## src/rtl/compare_pkg.sv

```systemverilog
// rtl/compare_pkg.sv - shared types and result codes for the wide sequential comparator
package compare_pkg;

  typedef enum logic [1:0] {IDLE, SCAN, DONE} state_t;

  localparam logic [1:0] EQ = 2'd0;
  localparam logic [1:0] GT = 2'd1;
  localparam logic [1:0] LT = 2'd2;

  // Chunk index width; a single-chunk operand still needs a 1-bit index.
  function automatic int idx_width(input int nchunk);
    return (nchunk > 1) ? $clog2(nchunk) : 1;
  endfunction

endpackage

```

## src/rtl/wide_compare_seq_if.sv

```systemverilog
// rtl/wide_compare_seq_if.sv - operand/result handshake bundle for wide_compare_seq
interface wide_compare_seq_if #(
  parameter int WIDTH = 256,
  parameter int CHUNK = 32
);
  localparam int IW = compare_pkg::idx_width(WIDTH / CHUNK);

  logic             in_valid;
  logic             in_ready;
  logic [WIDTH-1:0] a;
  logic [WIDTH-1:0] b;
  logic             flush;
  logic             out_valid;
  logic             out_ready;
  logic             equal;
  logic             greater;
  logic             less;
  logic             meets;
  logic [IW:0]      cycles;

  modport master (
    output in_valid, a, b, flush, out_ready,
    input  in_ready, out_valid, equal, greater, less, meets, cycles
  );

  modport slave (
    input  in_valid, a, b, flush, out_ready,
    output in_ready, out_valid, equal, greater, less, meets, cycles
  );
endinterface

```

## src/rtl/chunk_cmp.sv

```systemverilog
// rtl/chunk_cmp.sv - combinational unsigned compare of one operand chunk
module chunk_cmp #(
  parameter int CHUNK = 32
) (
  input  logic [CHUNK-1:0] x,
  input  logic [CHUNK-1:0] y,
  output logic             eq,
  output logic             gt
);
  assign eq = (x == y);
  assign gt = (x > y);
endmodule

```

## src/rtl/wide_compare_seq.sv

```systemverilog
// rtl/wide_compare_seq.sv - multi-cycle MSB-first unsigned comparator with early exit
module wide_compare_seq
  import compare_pkg::*;
#(
  parameter int WIDTH = 256,
  parameter int CHUNK = 32
) (
  input logic               clk,
  input logic               rst_n,
  wide_compare_seq_if.slave bus
);
  localparam int NCHUNK = WIDTH / CHUNK;
  localparam int IW     = idx_width(NCHUNK);
  localparam logic [IW-1:0] IDX_TOP  = IW'(NCHUNK - 1);
  localparam logic [IW:0]   NCHUNK_W = (IW + 1)'(NCHUNK);

  state_t           state;
  logic [WIDTH-1:0] a_q, b_q;
  logic [IW-1:0]    idx;
  logic             in_ready_q, out_valid_q;
  logic             equal_q, greater_q, less_q, meets_q;
  logic [IW:0]      cycles_q;

  // Shifting instead of an indexed part-select keeps the select legal when NCHUNK is 1.
  logic [WIDTH-1:0] a_sh, b_sh;
  logic             c_eq, c_gt;

  assign a_sh = a_q >> (CHUNK * int'(idx));
  assign b_sh = b_q >> (CHUNK * int'(idx));

  chunk_cmp #(.CHUNK(CHUNK)) u_chunk_cmp (
    .x  (a_sh[CHUNK-1:0]),
    .y  (b_sh[CHUNK-1:0]),
    .eq (c_eq),
    .gt (c_gt)
  );

  always_ff @(posedge clk or negedge rst_n) begin
    if (!rst_n) begin
      state       <= IDLE;
      a_q         <= '0;
      b_q         <= '0;
      idx         <= '0;
      in_ready_q  <= 1'b0;
      out_valid_q <= 1'b0;
      equal_q     <= 1'b0;
      greater_q   <= 1'b0;
      less_q      <= 1'b0;
      meets_q     <= 1'b0;
      cycles_q    <= '0;
    end else if (bus.flush) begin
      state       <= IDLE;
      in_ready_q  <= 1'b1;
      out_valid_q <= 1'b0;
      equal_q     <= 1'b0;
      greater_q   <= 1'b0;
      less_q      <= 1'b0;
      meets_q     <= 1'b0;
      cycles_q    <= '0;
    end else begin
      case (state)
        IDLE: begin
          if (in_ready_q && bus.in_valid) begin
            a_q        <= bus.a;
            b_q        <= bus.b;
            idx        <= IDX_TOP;
            in_ready_q <= 1'b0;
            state      <= SCAN;
          end else begin
            in_ready_q <= 1'b1;
          end
        end
        SCAN: begin
          if (!c_eq) begin
            greater_q   <= c_gt;
            less_q      <= !c_gt;
            meets_q     <= !c_gt;
            cycles_q    <= NCHUNK_W - {1'b0, idx};
            out_valid_q <= 1'b1;
            state       <= DONE;
          end else if (idx == '0) begin
            equal_q     <= 1'b1;
            meets_q     <= 1'b1;
            cycles_q    <= NCHUNK_W;
            out_valid_q <= 1'b1;
            state       <= DONE;
          end else begin
            idx <= idx - IW'(1);
          end
        end
        DONE: begin
          // Ready comes back on the cycle after the result is taken, never the same one.
          if (bus.out_ready) begin
            out_valid_q <= 1'b0;
            equal_q     <= 1'b0;
            greater_q   <= 1'b0;
            less_q      <= 1'b0;
            meets_q     <= 1'b0;
            cycles_q    <= '0;
            in_ready_q  <= 1'b1;
            state       <= IDLE;
          end
        end
        default: state <= IDLE;
      endcase
    end
  end

  assign bus.in_ready  = in_ready_q;
  assign bus.out_valid = out_valid_q;
  assign bus.equal     = equal_q;
  assign bus.greater   = greater_q;
  assign bus.less      = less_q;
  assign bus.meets     = meets_q;
  assign bus.cycles    = cycles_q;
endmodule

```

## src/flat_wrapper.sv

```systemverilog
// flat-port wrapper written by rule: the top's interface ports become plain ports
module wide_compare_seq_flat import compare_pkg::*;
#(
  parameter int WIDTH = 256,
  parameter int CHUNK = 32
)
  (clk, rst_n, bus_in_valid, bus_a, bus_b, bus_flush, bus_out_ready, bus_in_ready, bus_out_valid, bus_equal, bus_greater, bus_less, bus_meets, bus_cycles);
  wide_compare_seq_if #(.WIDTH(WIDTH), .CHUNK(CHUNK)) bus_i ();
  input logic clk;
  input logic rst_n;
  input wire logic [$bits(bus_i.in_valid)-1:0] bus_in_valid;
  input wire logic [$bits(bus_i.a)-1:0] bus_a;
  input wire logic [$bits(bus_i.b)-1:0] bus_b;
  input wire logic [$bits(bus_i.flush)-1:0] bus_flush;
  input wire logic [$bits(bus_i.out_ready)-1:0] bus_out_ready;
  output wire logic [$bits(bus_i.in_ready)-1:0] bus_in_ready;
  output wire logic [$bits(bus_i.out_valid)-1:0] bus_out_valid;
  output wire logic [$bits(bus_i.equal)-1:0] bus_equal;
  output wire logic [$bits(bus_i.greater)-1:0] bus_greater;
  output wire logic [$bits(bus_i.less)-1:0] bus_less;
  output wire logic [$bits(bus_i.meets)-1:0] bus_meets;
  output wire logic [$bits(bus_i.cycles)-1:0] bus_cycles;
  assign bus_i.in_valid = bus_in_valid;
  assign bus_i.a = bus_a;
  assign bus_i.b = bus_b;
  assign bus_i.flush = bus_flush;
  assign bus_i.out_ready = bus_out_ready;
  assign bus_in_ready = bus_i.in_ready;
  assign bus_out_valid = bus_i.out_valid;
  assign bus_equal = bus_i.equal;
  assign bus_greater = bus_i.greater;
  assign bus_less = bus_i.less;
  assign bus_meets = bus_i.meets;
  assign bus_cycles = bus_i.cycles;
  wide_compare_seq #(.WIDTH(WIDTH), .CHUNK(CHUNK)) u_core (.clk(clk), .rst_n(rst_n), .bus(bus_i));
endmodule
```

## config.mk

```make
export PLATFORM = ihp-sg13g2
export DESIGN_NAME = wide_compare_seq_flat
export DESIGN_NICKNAME = d
export VERILOG_FILES = /design/src/rtl/compare_pkg.sv /design/src/rtl/wide_compare_seq_if.sv /design/src/rtl/chunk_cmp.sv /design/src/rtl/wide_compare_seq.sv /design/src/flat_wrapper.sv
export SDC_FILE = /design/constraint.sdc
export NUM_CORES = 1
export LEC_CHECK = 0
export BUFFER_PORTS_ARGS = -buffer_cell sg13g2_buf_2
export CORE_ASPECT_RATIO = 0.7
export CORE_UTILIZATION = 40
export CTS_CLUSTER_DIAMETER = 200
export CTS_CLUSTER_SIZE = 4
export DETAILED_ROUTE_END_ITERATION = 10
export GPL_ROUTABILITY_DRIVEN = 0
export HOLD_SLACK_MARGIN = 0.12
export MAX_ROUTING_LAYER = Metal4
export PLACE_DENSITY = 0.75
export SYNTH_ARGS = -nofsm -noshare
export SYNTH_HDL_FRONTEND = slang
export SYNTH_SLANG_ARGS = --single-unit
```

## constraint.sdc

```tcl
create_clock -name clk -period 2 [get_ports clk]
set_clock_uncertainty 0.05 [all_clocks]
set_input_delay 0.4 -clock clk [delete_from_list [all_inputs] [get_ports clk]]
set_output_delay 0.4 -clock clk [all_outputs]
set_load 0.05 [all_outputs]
```

### Yosys cells after proc, flatten, opt, wreduce, memory -nomap -nowiden

Cells that the tools add are included.

| storage, ports and cells | value |
|---|---|
| flip-flop bits (word level) | 527 |
| latch bits | 0 |
| RAM bits | 0 |
| ROM bits | 0 |
| bits of input ports | 517 |
| output and inout port bits | 10 |
| memories | 0 |

| cells by class | value |
|---|---|
| add/sub/neg operators | 2 |
| multipliers | 0 |
| div/mod/pow operators | 0 |
| $lt $le $gt $ge | 1 |
| equal/unequal tests | 12 |
| shift operators | 2 |
| multiplexer cells | 36 |
| bitwise operators | 1 |
| reductions and logical operators | 14 |

Operators by type and width:

| cell | number |
|---|---|
| right shift 256 x 8 -> 32 bit | 2 |
| equality test 32 bit | 1 |
| > comparator 32 bit | 1 |
| 2-to-1 mux 4 bit | 4 |
| 2-to-1 mux 1 bit | 15 |
| case mux 1 bit (2 select lines) | 6 |
| AND reduction 3 bit | 4 |
| 2-to-1 mux 2 bit | 5 |
| 2-to-1 mux 3 bit | 3 |
| != test 3 x 2 -> 1 bit, second input constant | 3 |
| case mux 4 bit (2 select lines) | 1 |
| != test 3 bit, second input constant | 2 |
| case mux 2 bit (3 select lines) | 1 |
| case mux 3 bit (2 select lines) | 1 |
| nonzero test 3 bit | 2 |
| AND reduction 5 bit | 1 |
| != test 2 x 1 -> 1 bit, second input constant | 2 |
| != test 4 bit, second input constant | 1 |
| AND reduction 4 bit | 1 |
| subtractor 4 x 3 -> 4 bit, first input constant | 1 |
| logical NOT 3 bit | 1 |
| subtractor 3 x 1 -> 3 bit, second input constant | 1 |
| equality test 2 x 1 -> 1 bit, second input constant | 1 |
| equality test 2 bit, second input constant | 1 |
| 7 further kinds | 7 |

### Logic depth before layout (Yosys ltp)

Gate-level depths: netlist (run 1).

| logic depth | value |
|---|---|
| depth in word-level cells | 6 |
| gate-level depth with buffers | 16 |

### By module

A second synthesis (run 1) with hierarchy kept.

| unflattened totals | value |
|---|---|
| cells, all modules | 1683 |
| area total of the unflattened synthesis | 45511.5 sq um |

Modules (own cells, without submodules):

| module | times used | cells each | area an instance (sq um) | seq. area each (sq um) |
|---|---|---|---|---|
| wide_compare_seq | 1 | 1547 | 44143.5 | 25817.1 |
| chunk_cmp | 1 | 136 | 1368.0 | 0.0 |

### Worst setup path before layout (run 1)

Ideal clock, no wire load.

| path | value |
|---|---|
| path kind | flip-flop to flip-flop |
| from | register u_core.idx[0] |
| to | register u_core.cycles_q[1] (netlist: u_core.bus.cycles[1]) |
| data arrival time | 1777 ps |
| required time | 1822 ps |
| path slack | 45 ps |
| cell stages (with the launch flop) | 16 |
| buffers on the path | 6 |
| clock period less this slack | 1955 ps |
| cell sequence | dfrbpq_1 buf_16 buf_16 buf_16 buf_4 mux4_1 mux2_1 xnor2_1 nor3_1 nand4_1 nor2_2 buf_8 a21o_2 buf_8 nand3_1 o21ai_1 |

| between the ends | value |
|---|---|
| longest elaborated chain between the ends | 5 |
| elaborated cells on any way between the ends | 10 |
| those cells by class | 1 x add/sub; 2 x eq/ne; 2 x shift; 3 x mux; 2 x reduce/logical |

Ends and longest elaborated chain:

| what | line | RTL |
|---|---|---|
| start, declared | wide_compare_seq.sv:19 | `logic [IW-1:0] idx;` |
| start signal, assigned | wide_compare_seq.sv:88 | `idx <= idx - IW'(1);` |
| right shift 256 x 8 -> 32 bit (on tied branches) | wide_compare_seq.sv:28, wide_compare_seq.sv:29 |  |
| equality test 32 bit | chunk_cmp.sv:10 | `assign eq = (x == y);` |
| 2-to-1 mux 4 bit | wide_compare_seq.sv:74 | `if (!c_eq) begin` |
| case mux 4 bit (2 select lines) | wide_compare_seq.sv:61 | `case (state)` |
| 2-to-1 mux 4 bit | wide_compare_seq.sv:51 | `end else if (bus.flush) begin` |
| end signal, assigned | wide_compare_seq.sv:78 | `cycles_q <= NCHUNK_W - {1'b0, idx};` |
| end, declared | wide_compare_seq.sv:22 | `logic [IW:0] cycles_q;` |

Several ways; a longest one is shown, not always the timed one.
A chain may end at the register's enable or synchronous reset.

### Final worst setup path (run 1)

| path | value |
|---|---|
| from | register u_core.idx[0] |
| to | register u_core.meets_q (netlist: u_core.bus.meets) |

| between the ends | value |
|---|---|
| longest elaborated chain between the ends | 6 |
| elaborated cells on any way between the ends | 11 |
| those cells by class | 1 x order compare; 2 x eq/ne; 2 x shift; 3 x mux; 3 x reduce/logical |

Ends and longest elaborated chain:

| what | line | RTL |
|---|---|---|
| right shift 256 x 8 -> 32 bit (on tied branches) | wide_compare_seq.sv:28, wide_compare_seq.sv:29 |  |
| > comparator 32 bit | chunk_cmp.sv:11 | `assign gt = (x > y);` |
| logical NOT 1 bit | wide_compare_seq.sv:77 | `meets_q <= !c_gt;` |
| 2-to-1 mux 1 bit | wide_compare_seq.sv:74 |  |
| case mux 1 bit (2 select lines) | wide_compare_seq.sv:61 |  |
| 2-to-1 mux 1 bit | wide_compare_seq.sv:51 |  |
| end signal, assigned | wide_compare_seq.sv:77 |  |
| end, declared | wide_compare_seq.sv:21 | `logic equal_q, greater_q, less_q, meets_q;` |

Several ways; a longest one is shown, not always the timed one.

==> impl_metrics.yaml, run 1 <==
power:
  p_switching_uw: 9400
  p_seq_frac: 0.441
  p_sw_frac: 0.206
  power.total_uw: 45600
  powerDensity_nw_per_um2: 641
  p_comb_frac: 0.158
  vdd_drop_max_mv: 7.92
  power.internal_uw: 36200
  power_frac_clock: 0.401
  leakage_uw: 3.68
yosys:
  synth_xor_area_frac: 0.0197
  synth-seq-cells: 527
  seq_area_frac_synth: 0.548
  synth_top_area_share: 0.548
  yosys.area.top_type: "dfrbpq_1"
  synth_warnings: 1
  synth_area_leaders: "dfrbpq_1 55%, mux2_1 20%, mux4_1 9.1%, o21ai_1 1.6%, xnor2_1 1.5%"
  synth_comb_area_leader: "multiplexers"
  synth_cell_type_count: 38
  syn_avg_cell_area_um2: 24.9
  synthCells: 1889
  synth_ff_type: "dfrbpq_1"
  synthMuxAreaShare: 0.291
  synth_compound_area_frac: 0.0356
  synthSimpleGateAreaFrac: 0.0619
  synth_most_common_cell: "dfrbpq_1"
  synth_commonest_cells: "527 x dfrbpq_1, 520 x mux2_1, 112 x mux4_1, 85 x o21ai_1, 72 x buf_1"
  synthesis.nets: 2406
  synth_area_um2: 47100
clocking:
  cts.clk_slew.worst_paths_ns: 0.02
  cts_root_buf: "buf_16"
  clk_path_buf_depth: 4
  cts_sinks: 527
  htreeDepth: 5
  cts_tree: "built"
  clk_latency_ns: 0.40
  cts_buffers: 181
critical_path:
  cpPeakStageDelay_ns: 0.25
  start_kind: "flip-flop"
  crit_start: "u_core.idx[0]"
  required_ns: 2.21
  worstReg2RegStart: "u_core.idx[0]"
  path_cells: "buf_8, buf_16, buf_2, buf_2, mux4_1, nand3b_1, o21ai_1, nor4_1, and3_1, nand3b_1, buf_4, nor2_2, buf_2, a21oi_2, o21ai_1, a21oi_1"
  path_depth: 16
  cpMaxStageDelayCell: "mux4_1"
  critPathMostFrequentCell: "buf_2"
  worst_ep_arrival_time_ns: 2.56
  critPathKind: "reg -> reg"
  crit_path_max_fanout: 5
  end_kind: "flip-flop"
  crit_family: "buffers and inverters"
  r2r_cells: 16
  cp.buffers_inverters: 6
sta:
  setup_viol: 14
  tightestPinTransition_ns: 0.363
  setup_tns_ns: -4.12
  setup_ws_ns: -0.345
  hold_viol: 0
  rsz0062_at_grt: "true"
  drv_fanout: 1
  max_freq_mhz: 426
  fin_crit_ns: 2.35
  relSlewSlack: 0.855
  slew_viol_final: 0
  fin_crit_sh: 1.17
finish:
  multi_input_area_um2: 19300
  layout-drive-gt1-share: 0.263
  insertedDiodeCount: 0
  post-route-util: 0.613
  instances_no_fill: 3400
  fillerInstances: 4941
  nets: 3914
  regArea_um2: 25800
  area_growth_pct: 51.1
floorplan:
  tap_cells: 0
  core_um2: 116000
  die_y_um: 322
  rows: 75
  dieWidth_um: 445
  dieArea_um2: 143000
  io_pins: 527
  start_util: 0.406
drt:
  dr_total_vias: 23000
  drt_iter0_drc: 2000
  antenna_left: 0
  wire_per_inst_um: 43.3
  dr_wl_metal4_um: 10500
  metal3_length_um: 56400
  detail_route.wirelength.metal2_um: 80500
  routed_wirelength_um: 147000
  via_per_inst: 6.75
  drcViolationCount: 0
  first_pass_iters: 6
  routed.top_layer: "Metal4"
outcome:
  violations: "fanout limit, setup timing"
  status: "finished with violations"
placed_design:
  post-dp-hpwl_um: 96100
  dp_cells: 2701
  port_buffers: 526
global_route:
  grt_pass1_vias: 23500
  antenna_found_initial: 0
  grt_pass1_wl_um: 204000
  overflow: 0
  grt_max_degree: 17
  grtUsageTotal: 0.175
min_path:
  hp-class: "in -> reg"
  whs_path_depth: 2
  holdCritStartpoint: "bus_a[215]"
run:
  drv_cap: 0
## registers in the layout, indices dropped and copies added, names as in the netlist
register	cells
u_core.a_q	256
u_core.b_q	256
u_core.bus.cycles	4
u_core.bus.equal	1
u_core.bus.greater	1
u_core.bus.in_ready	1
u_core.bus.less	1
u_core.bus.meets	1
u_core.bus.out_valid	1
u_core.idx	3
u_core.state	2
## metal layers
layer   GRT usage  vias to the layer above
Metal1          -                    10500
Metal2      0.332                    11300
Metal3      0.179                     1136
Metal4     0.0123                        0
Metal5          -                        -
## area by class of cell
class	instances	area share
Sequential cell	527	0.363
Clock inverter	1	0.0000765
Multi-Input combinational cell	1188	0.272
Timing Repair Buffer	1451	0.244
Inverter	48	0.00395
Clock buffer	185	0.118
## worst reg2reg max path, stage by stage (launching register included)
cell,delay [ns]
dfrbpq_2,0.21
buf_8,0.10
buf_16,0.08
buf_2,0.14
buf_2,0.14
mux4_1,0.25
nand3b_1,0.06
o21ai_1,0.12
nor4_1,0.20
and3_1,0.19
nand3b_1,0.10
buf_4,0.10
nor2_2,0.09
buf_2,0.10
a21oi_2,0.09
o21ai_1,0.13
a21oi_1,0.06
## power groups by stage
| stage | logic, uW | clock network (uW) | registers, uW |
|---|---|---|---|
| floorplan | 4270 | 0 | 19400 |
| global placement | 5970 | 0 | 19900 |
| detailed placement | 6110 | 0 | 20000 |
| CTS | 6800 | 18100 | 20000 |
| global route | 7700 | 18800 | 20300 |
| finish | 7210 | 18300 | 20100 |
## kinds of logic (layout without fill, tap and decap cells)
kind of cell              count (synthesis)  after routing
muxes                                   633            633
DFF                                     527            527
and+or+nand+nor                         324            324
buffers and inverters                   174           1685
AOI/OAI and AO/OA                       167            167
xor gates and xnor gates                 64             64
## stage by stage
step | worst slack [ns] | hold WS, ns | area, um^2
after floorplan | 0.0452 | 0.238 | 47100
after global placement | -0.579 | 0.234 | 54200
after detailed placement | -0.533 | 0.242 | 54200
after CTS | -0.327 | 0.120 | 69900
after global routing | -0.552 | 0.116 | 71200
final | -0.345 | 0.169 | 71200
## what timing repair did
action / in CTS / in global routing
setup endpoints to repair: 14 / 14
hold buffers: 421 / 54
resized for setup: 27 / 33
endpoints found under the hold margin: 422 / 54
setup buffers: 25 / 15
pin swaps: 23 / 30
## worst paths after layout
path                                        end  slack [ns]
setup / recovery               u_core.bus.meets       -0.35
min in group asynchronous       u_core.b_q[184]        0.51
max in group asynchronous         u_core.b_q[5]        0.78
hold reg to reg            u_core.bus.cycles[1]        0.26
setup reg to reg               u_core.bus.meets       -0.35
hold / removal                  u_core.a_q[215]        0.17
## cells in the final DEF (no fill, tap or decap), drive strengths merged
master,synthesis,layout
mux2,521,521
buf,126,1161
o21ai,85,85
dfrbpq,527,527
and2,12,12
xor2,16,16
or4,1,1
nor3,9,9
inv,48,49
or3,1,1
xnor2,48,48
nand3,34,34
a21oi,29,29
nand4,23,23
and4,1,1
nor4,6,6
and3,5,5
dlygate4sd3,0,475
nor2b,50,50
a221oi,11,11
a21o,7,7
nor2,34,34
nand3b,14,14
nand2,64,64
nand2b,70,70
a22oi,35,35
mux4,112,112
Power figures use the tool's default switching activity.
==> run 2, diff against run 1 <==
--- a/config.mk
+++ b/config.mk
@@ -15,6 +15,7 @@
 export HOLD_SLACK_MARGIN = 0.12
 export MAX_ROUTING_LAYER = Metal4
 export PLACE_DENSITY = 0.75
+export SKIP_CTS_REPAIR_TIMING = 1
 export SYNTH_ARGS = -nofsm -noshare
 export SYNTH_HDL_FRONTEND = slang
 export SYNTH_SLANG_ARGS = --single-unit
==> run 2 against run 1 <==
The run still ends with fanout limit, setup timing unresolved. Sequential cell count unchanged. Die area unchanged. Worst setup slack gained 0.024 ns. Sequential power about the same. Sequential share of layout area up 0.45 points. Cell count decreased by 1.3%. Worst hold slack worse by 0.0038 ns. Register-to-register slack better by 0.02 ns. Global-route usage fell by 2.7 points. Combinational power decreased by 3%. Wire length is 2.6% lower. Critical endpoint unchanged.
==> impl_metrics.yaml, run 2 (synthesis gave the netlist of run 1 again) <==
sta:
  tightestPinTransition_ns: 0.346
  setup_tns_ns: -3.71
  rsz0062_at_grt: "true"
  fin_crit_sh: 1.16
  fin_crit_ns: 2.32
  whs_ns: 0.165
  drv_fanout: 1
  setup_ws_ns: -0.322
  hold_viol: 0
  setup_viol: 14
  slew_viol_final: 0
  max_freq_mhz: 431
  relSlewSlack: 0.862
placed_design:
  port_buffers: 526
  preCtsSetupSlack_ns: -0.533
  post-dp-hpwl_um: 96100
power:
  power_frac_clock: 0.402
  vdd_drop_max_mv: 13.0
  power.internal_uw: 36100
  p_switching_uw: 9210
  p_sw_frac: 0.203
  p_comb_frac: 0.155
  leakage_uw: 3.71
  p_seq_frac: 0.443
  power.total_uw: 45300
  powerDensity_nw_per_um2: 645
drt:
  drt_iter0_drc: 1778
  first_pass_iters: 5
  metal3_length_um: 55400
  detail_route.wirelength.metal2_um: 78300
  antenna_left: 0
  wire_per_inst_um: 42.8
  routed_wirelength_um: 144000
  drcViolationCount: 0
  dr_total_vias: 22600
  via_per_inst: 6.74
  dr_wl_metal4_um: 9780
finish:
  final_common_cell: "buf_2"
  area_growth_pct: 49.3
  layout-drive-gt1-share: 0.259
  layout_common_cells: "590 x buf_2, 525 x dfrbpq_1, 519 x mux2_1, 459 x dlygate4sd3_1, 281 x buf_1"
  nets: 3869
  insertedDiodeCount: 0
critical_path:
  worst_ep_arrival_time_ns: 2.53
  cpPeakStageDelay_ns: 0.23
  path_cells: "buf_8, buf_2, buf_2, mux2_1, xnor2_1, mux2_1, nand4_1, a221oi_1, nand4_1, buf_4, nor2_2, buf_1, a21oi_2, o21ai_1, a21oi_1"
  critPathKind: "reg -> reg"
  crit_path_max_fanout: 6
  cp.buffers_inverters: 5
  required_ns: 2.21
  worst-r2r-setup-slack_ns: -0.32
  cpMaxStageDelayCell: "dfrbpq_2"
  end_kind: "flip-flop"
  start_kind: "flip-flop"
  crit_family: "buffers and inverters"
floorplan:
  tap_cells: 0
  start_util: 0.406
  rows: 75
  die_y_um: 322
  core_um2: 116000
  io_pins: 527
  dieWidth_um: 445
  dieArea_um2: 143000
global_route:
  antenna_found_initial: 0
  grt_max_degree: 17
  grtUsageTotal: 0.147
  overflow: 0
  grt_pass1_vias: 21000
  grt_pass1_wl_um: 174000
clocking:
  cts_root_buf: "buf_16"
  cts_buffers: 181
  clk_path_buf_depth: 4
  cts.clk_slew.worst_paths_ns: 0.02
  htreeDepth: 5
  clk_latency_ns: 0.40
  cts_sinks: 527
  cts_tree: "built"
outcome:
  violations: "fanout limit, setup timing"
  status: "finished with violations"
min_path:
  hp-class: "in -> reg"
run:
  drv_cap: 0
run 2: power groups by stage:
stage | Combinational (uW) | Sequential (uW) | Clock [uW]
2_1_floorplan | 4270 | 19400 | 0
3_3_place_gp | 5970 | 19900 | 0
3_5_place_dp | 6110 | 20000 | 0
4_1_cts | 6210 | 20000 | 18100
5_1_grt | 7490 | 20300 | 18800
6_report | 7020 | 20100 | 18300
run 2: worst register-to-register path, stage by stage, from the launching register on:
cell and delay, ns:
dfrbpq_2 0.23, buf_8 0.12, buf_2 0.11, buf_2 0.14, mux2_1 0.19, xnor2_1 0.09
mux2_1 0.12, nand4_1 0.16, a221oi_1 0.23, nand4_1 0.16, buf_4 0.11, nor2_2 0.09
buf_1 0.11, a21oi_2 0.10, o21ai_1 0.13, a21oi_1 0.06
run 2: worst paths after layout:
check,startpoint,to,cells past startpoint
min in group asynchronous,rst_n,u_core.a_q[47],2
worst max-delay path,u_core.idx[2],u_core.bus.meets,15
worst min-delay path,bus_a[187],u_core.a_q[187],3
worst min register to register,u_core.bus.cycles[1],u_core.bus.cycles[1],2
worst max register to register,u_core.idx[2],u_core.bus.meets,15
max in group asynchronous,rst_n,u_core.bus.out_valid,4
run 2: routing by layer:
| metal | global-route usage | vias to the layer above | share of wire |
|---|---|---|---|
| Metal1 | - | 10400 | - |
| Metal2 | 0.266 | 11200 | 0.55 |
| Metal3 | 0.169 | 1064 | 0.39 |
| Metal4 | 0.00152 | 0 | 0.068 |
| Metal5 | - | - | 0 |
run 2: area by class of cell:
type	count	area [um^2]
Clock buffer	185	8390
Clock inverter	1	5.44
Fill cell	4994	45800
Inverter	48	274
Multi-Input combinational cell	1188	19300
Sequential cell	527	25800
Timing Repair Buffer	1406	16500
run 2: through the flow:
step	cells	util	cell area, um^2
4_1_cts	2887	0.539	62600
2_1_floorplan	1889	-	47100
3_3_place_gp	2701	0.467	54200
5_1_grt	3355	0.606	70300
3_5_place_dp	2701	0.467	54200
6_report	3355	0.606	70300
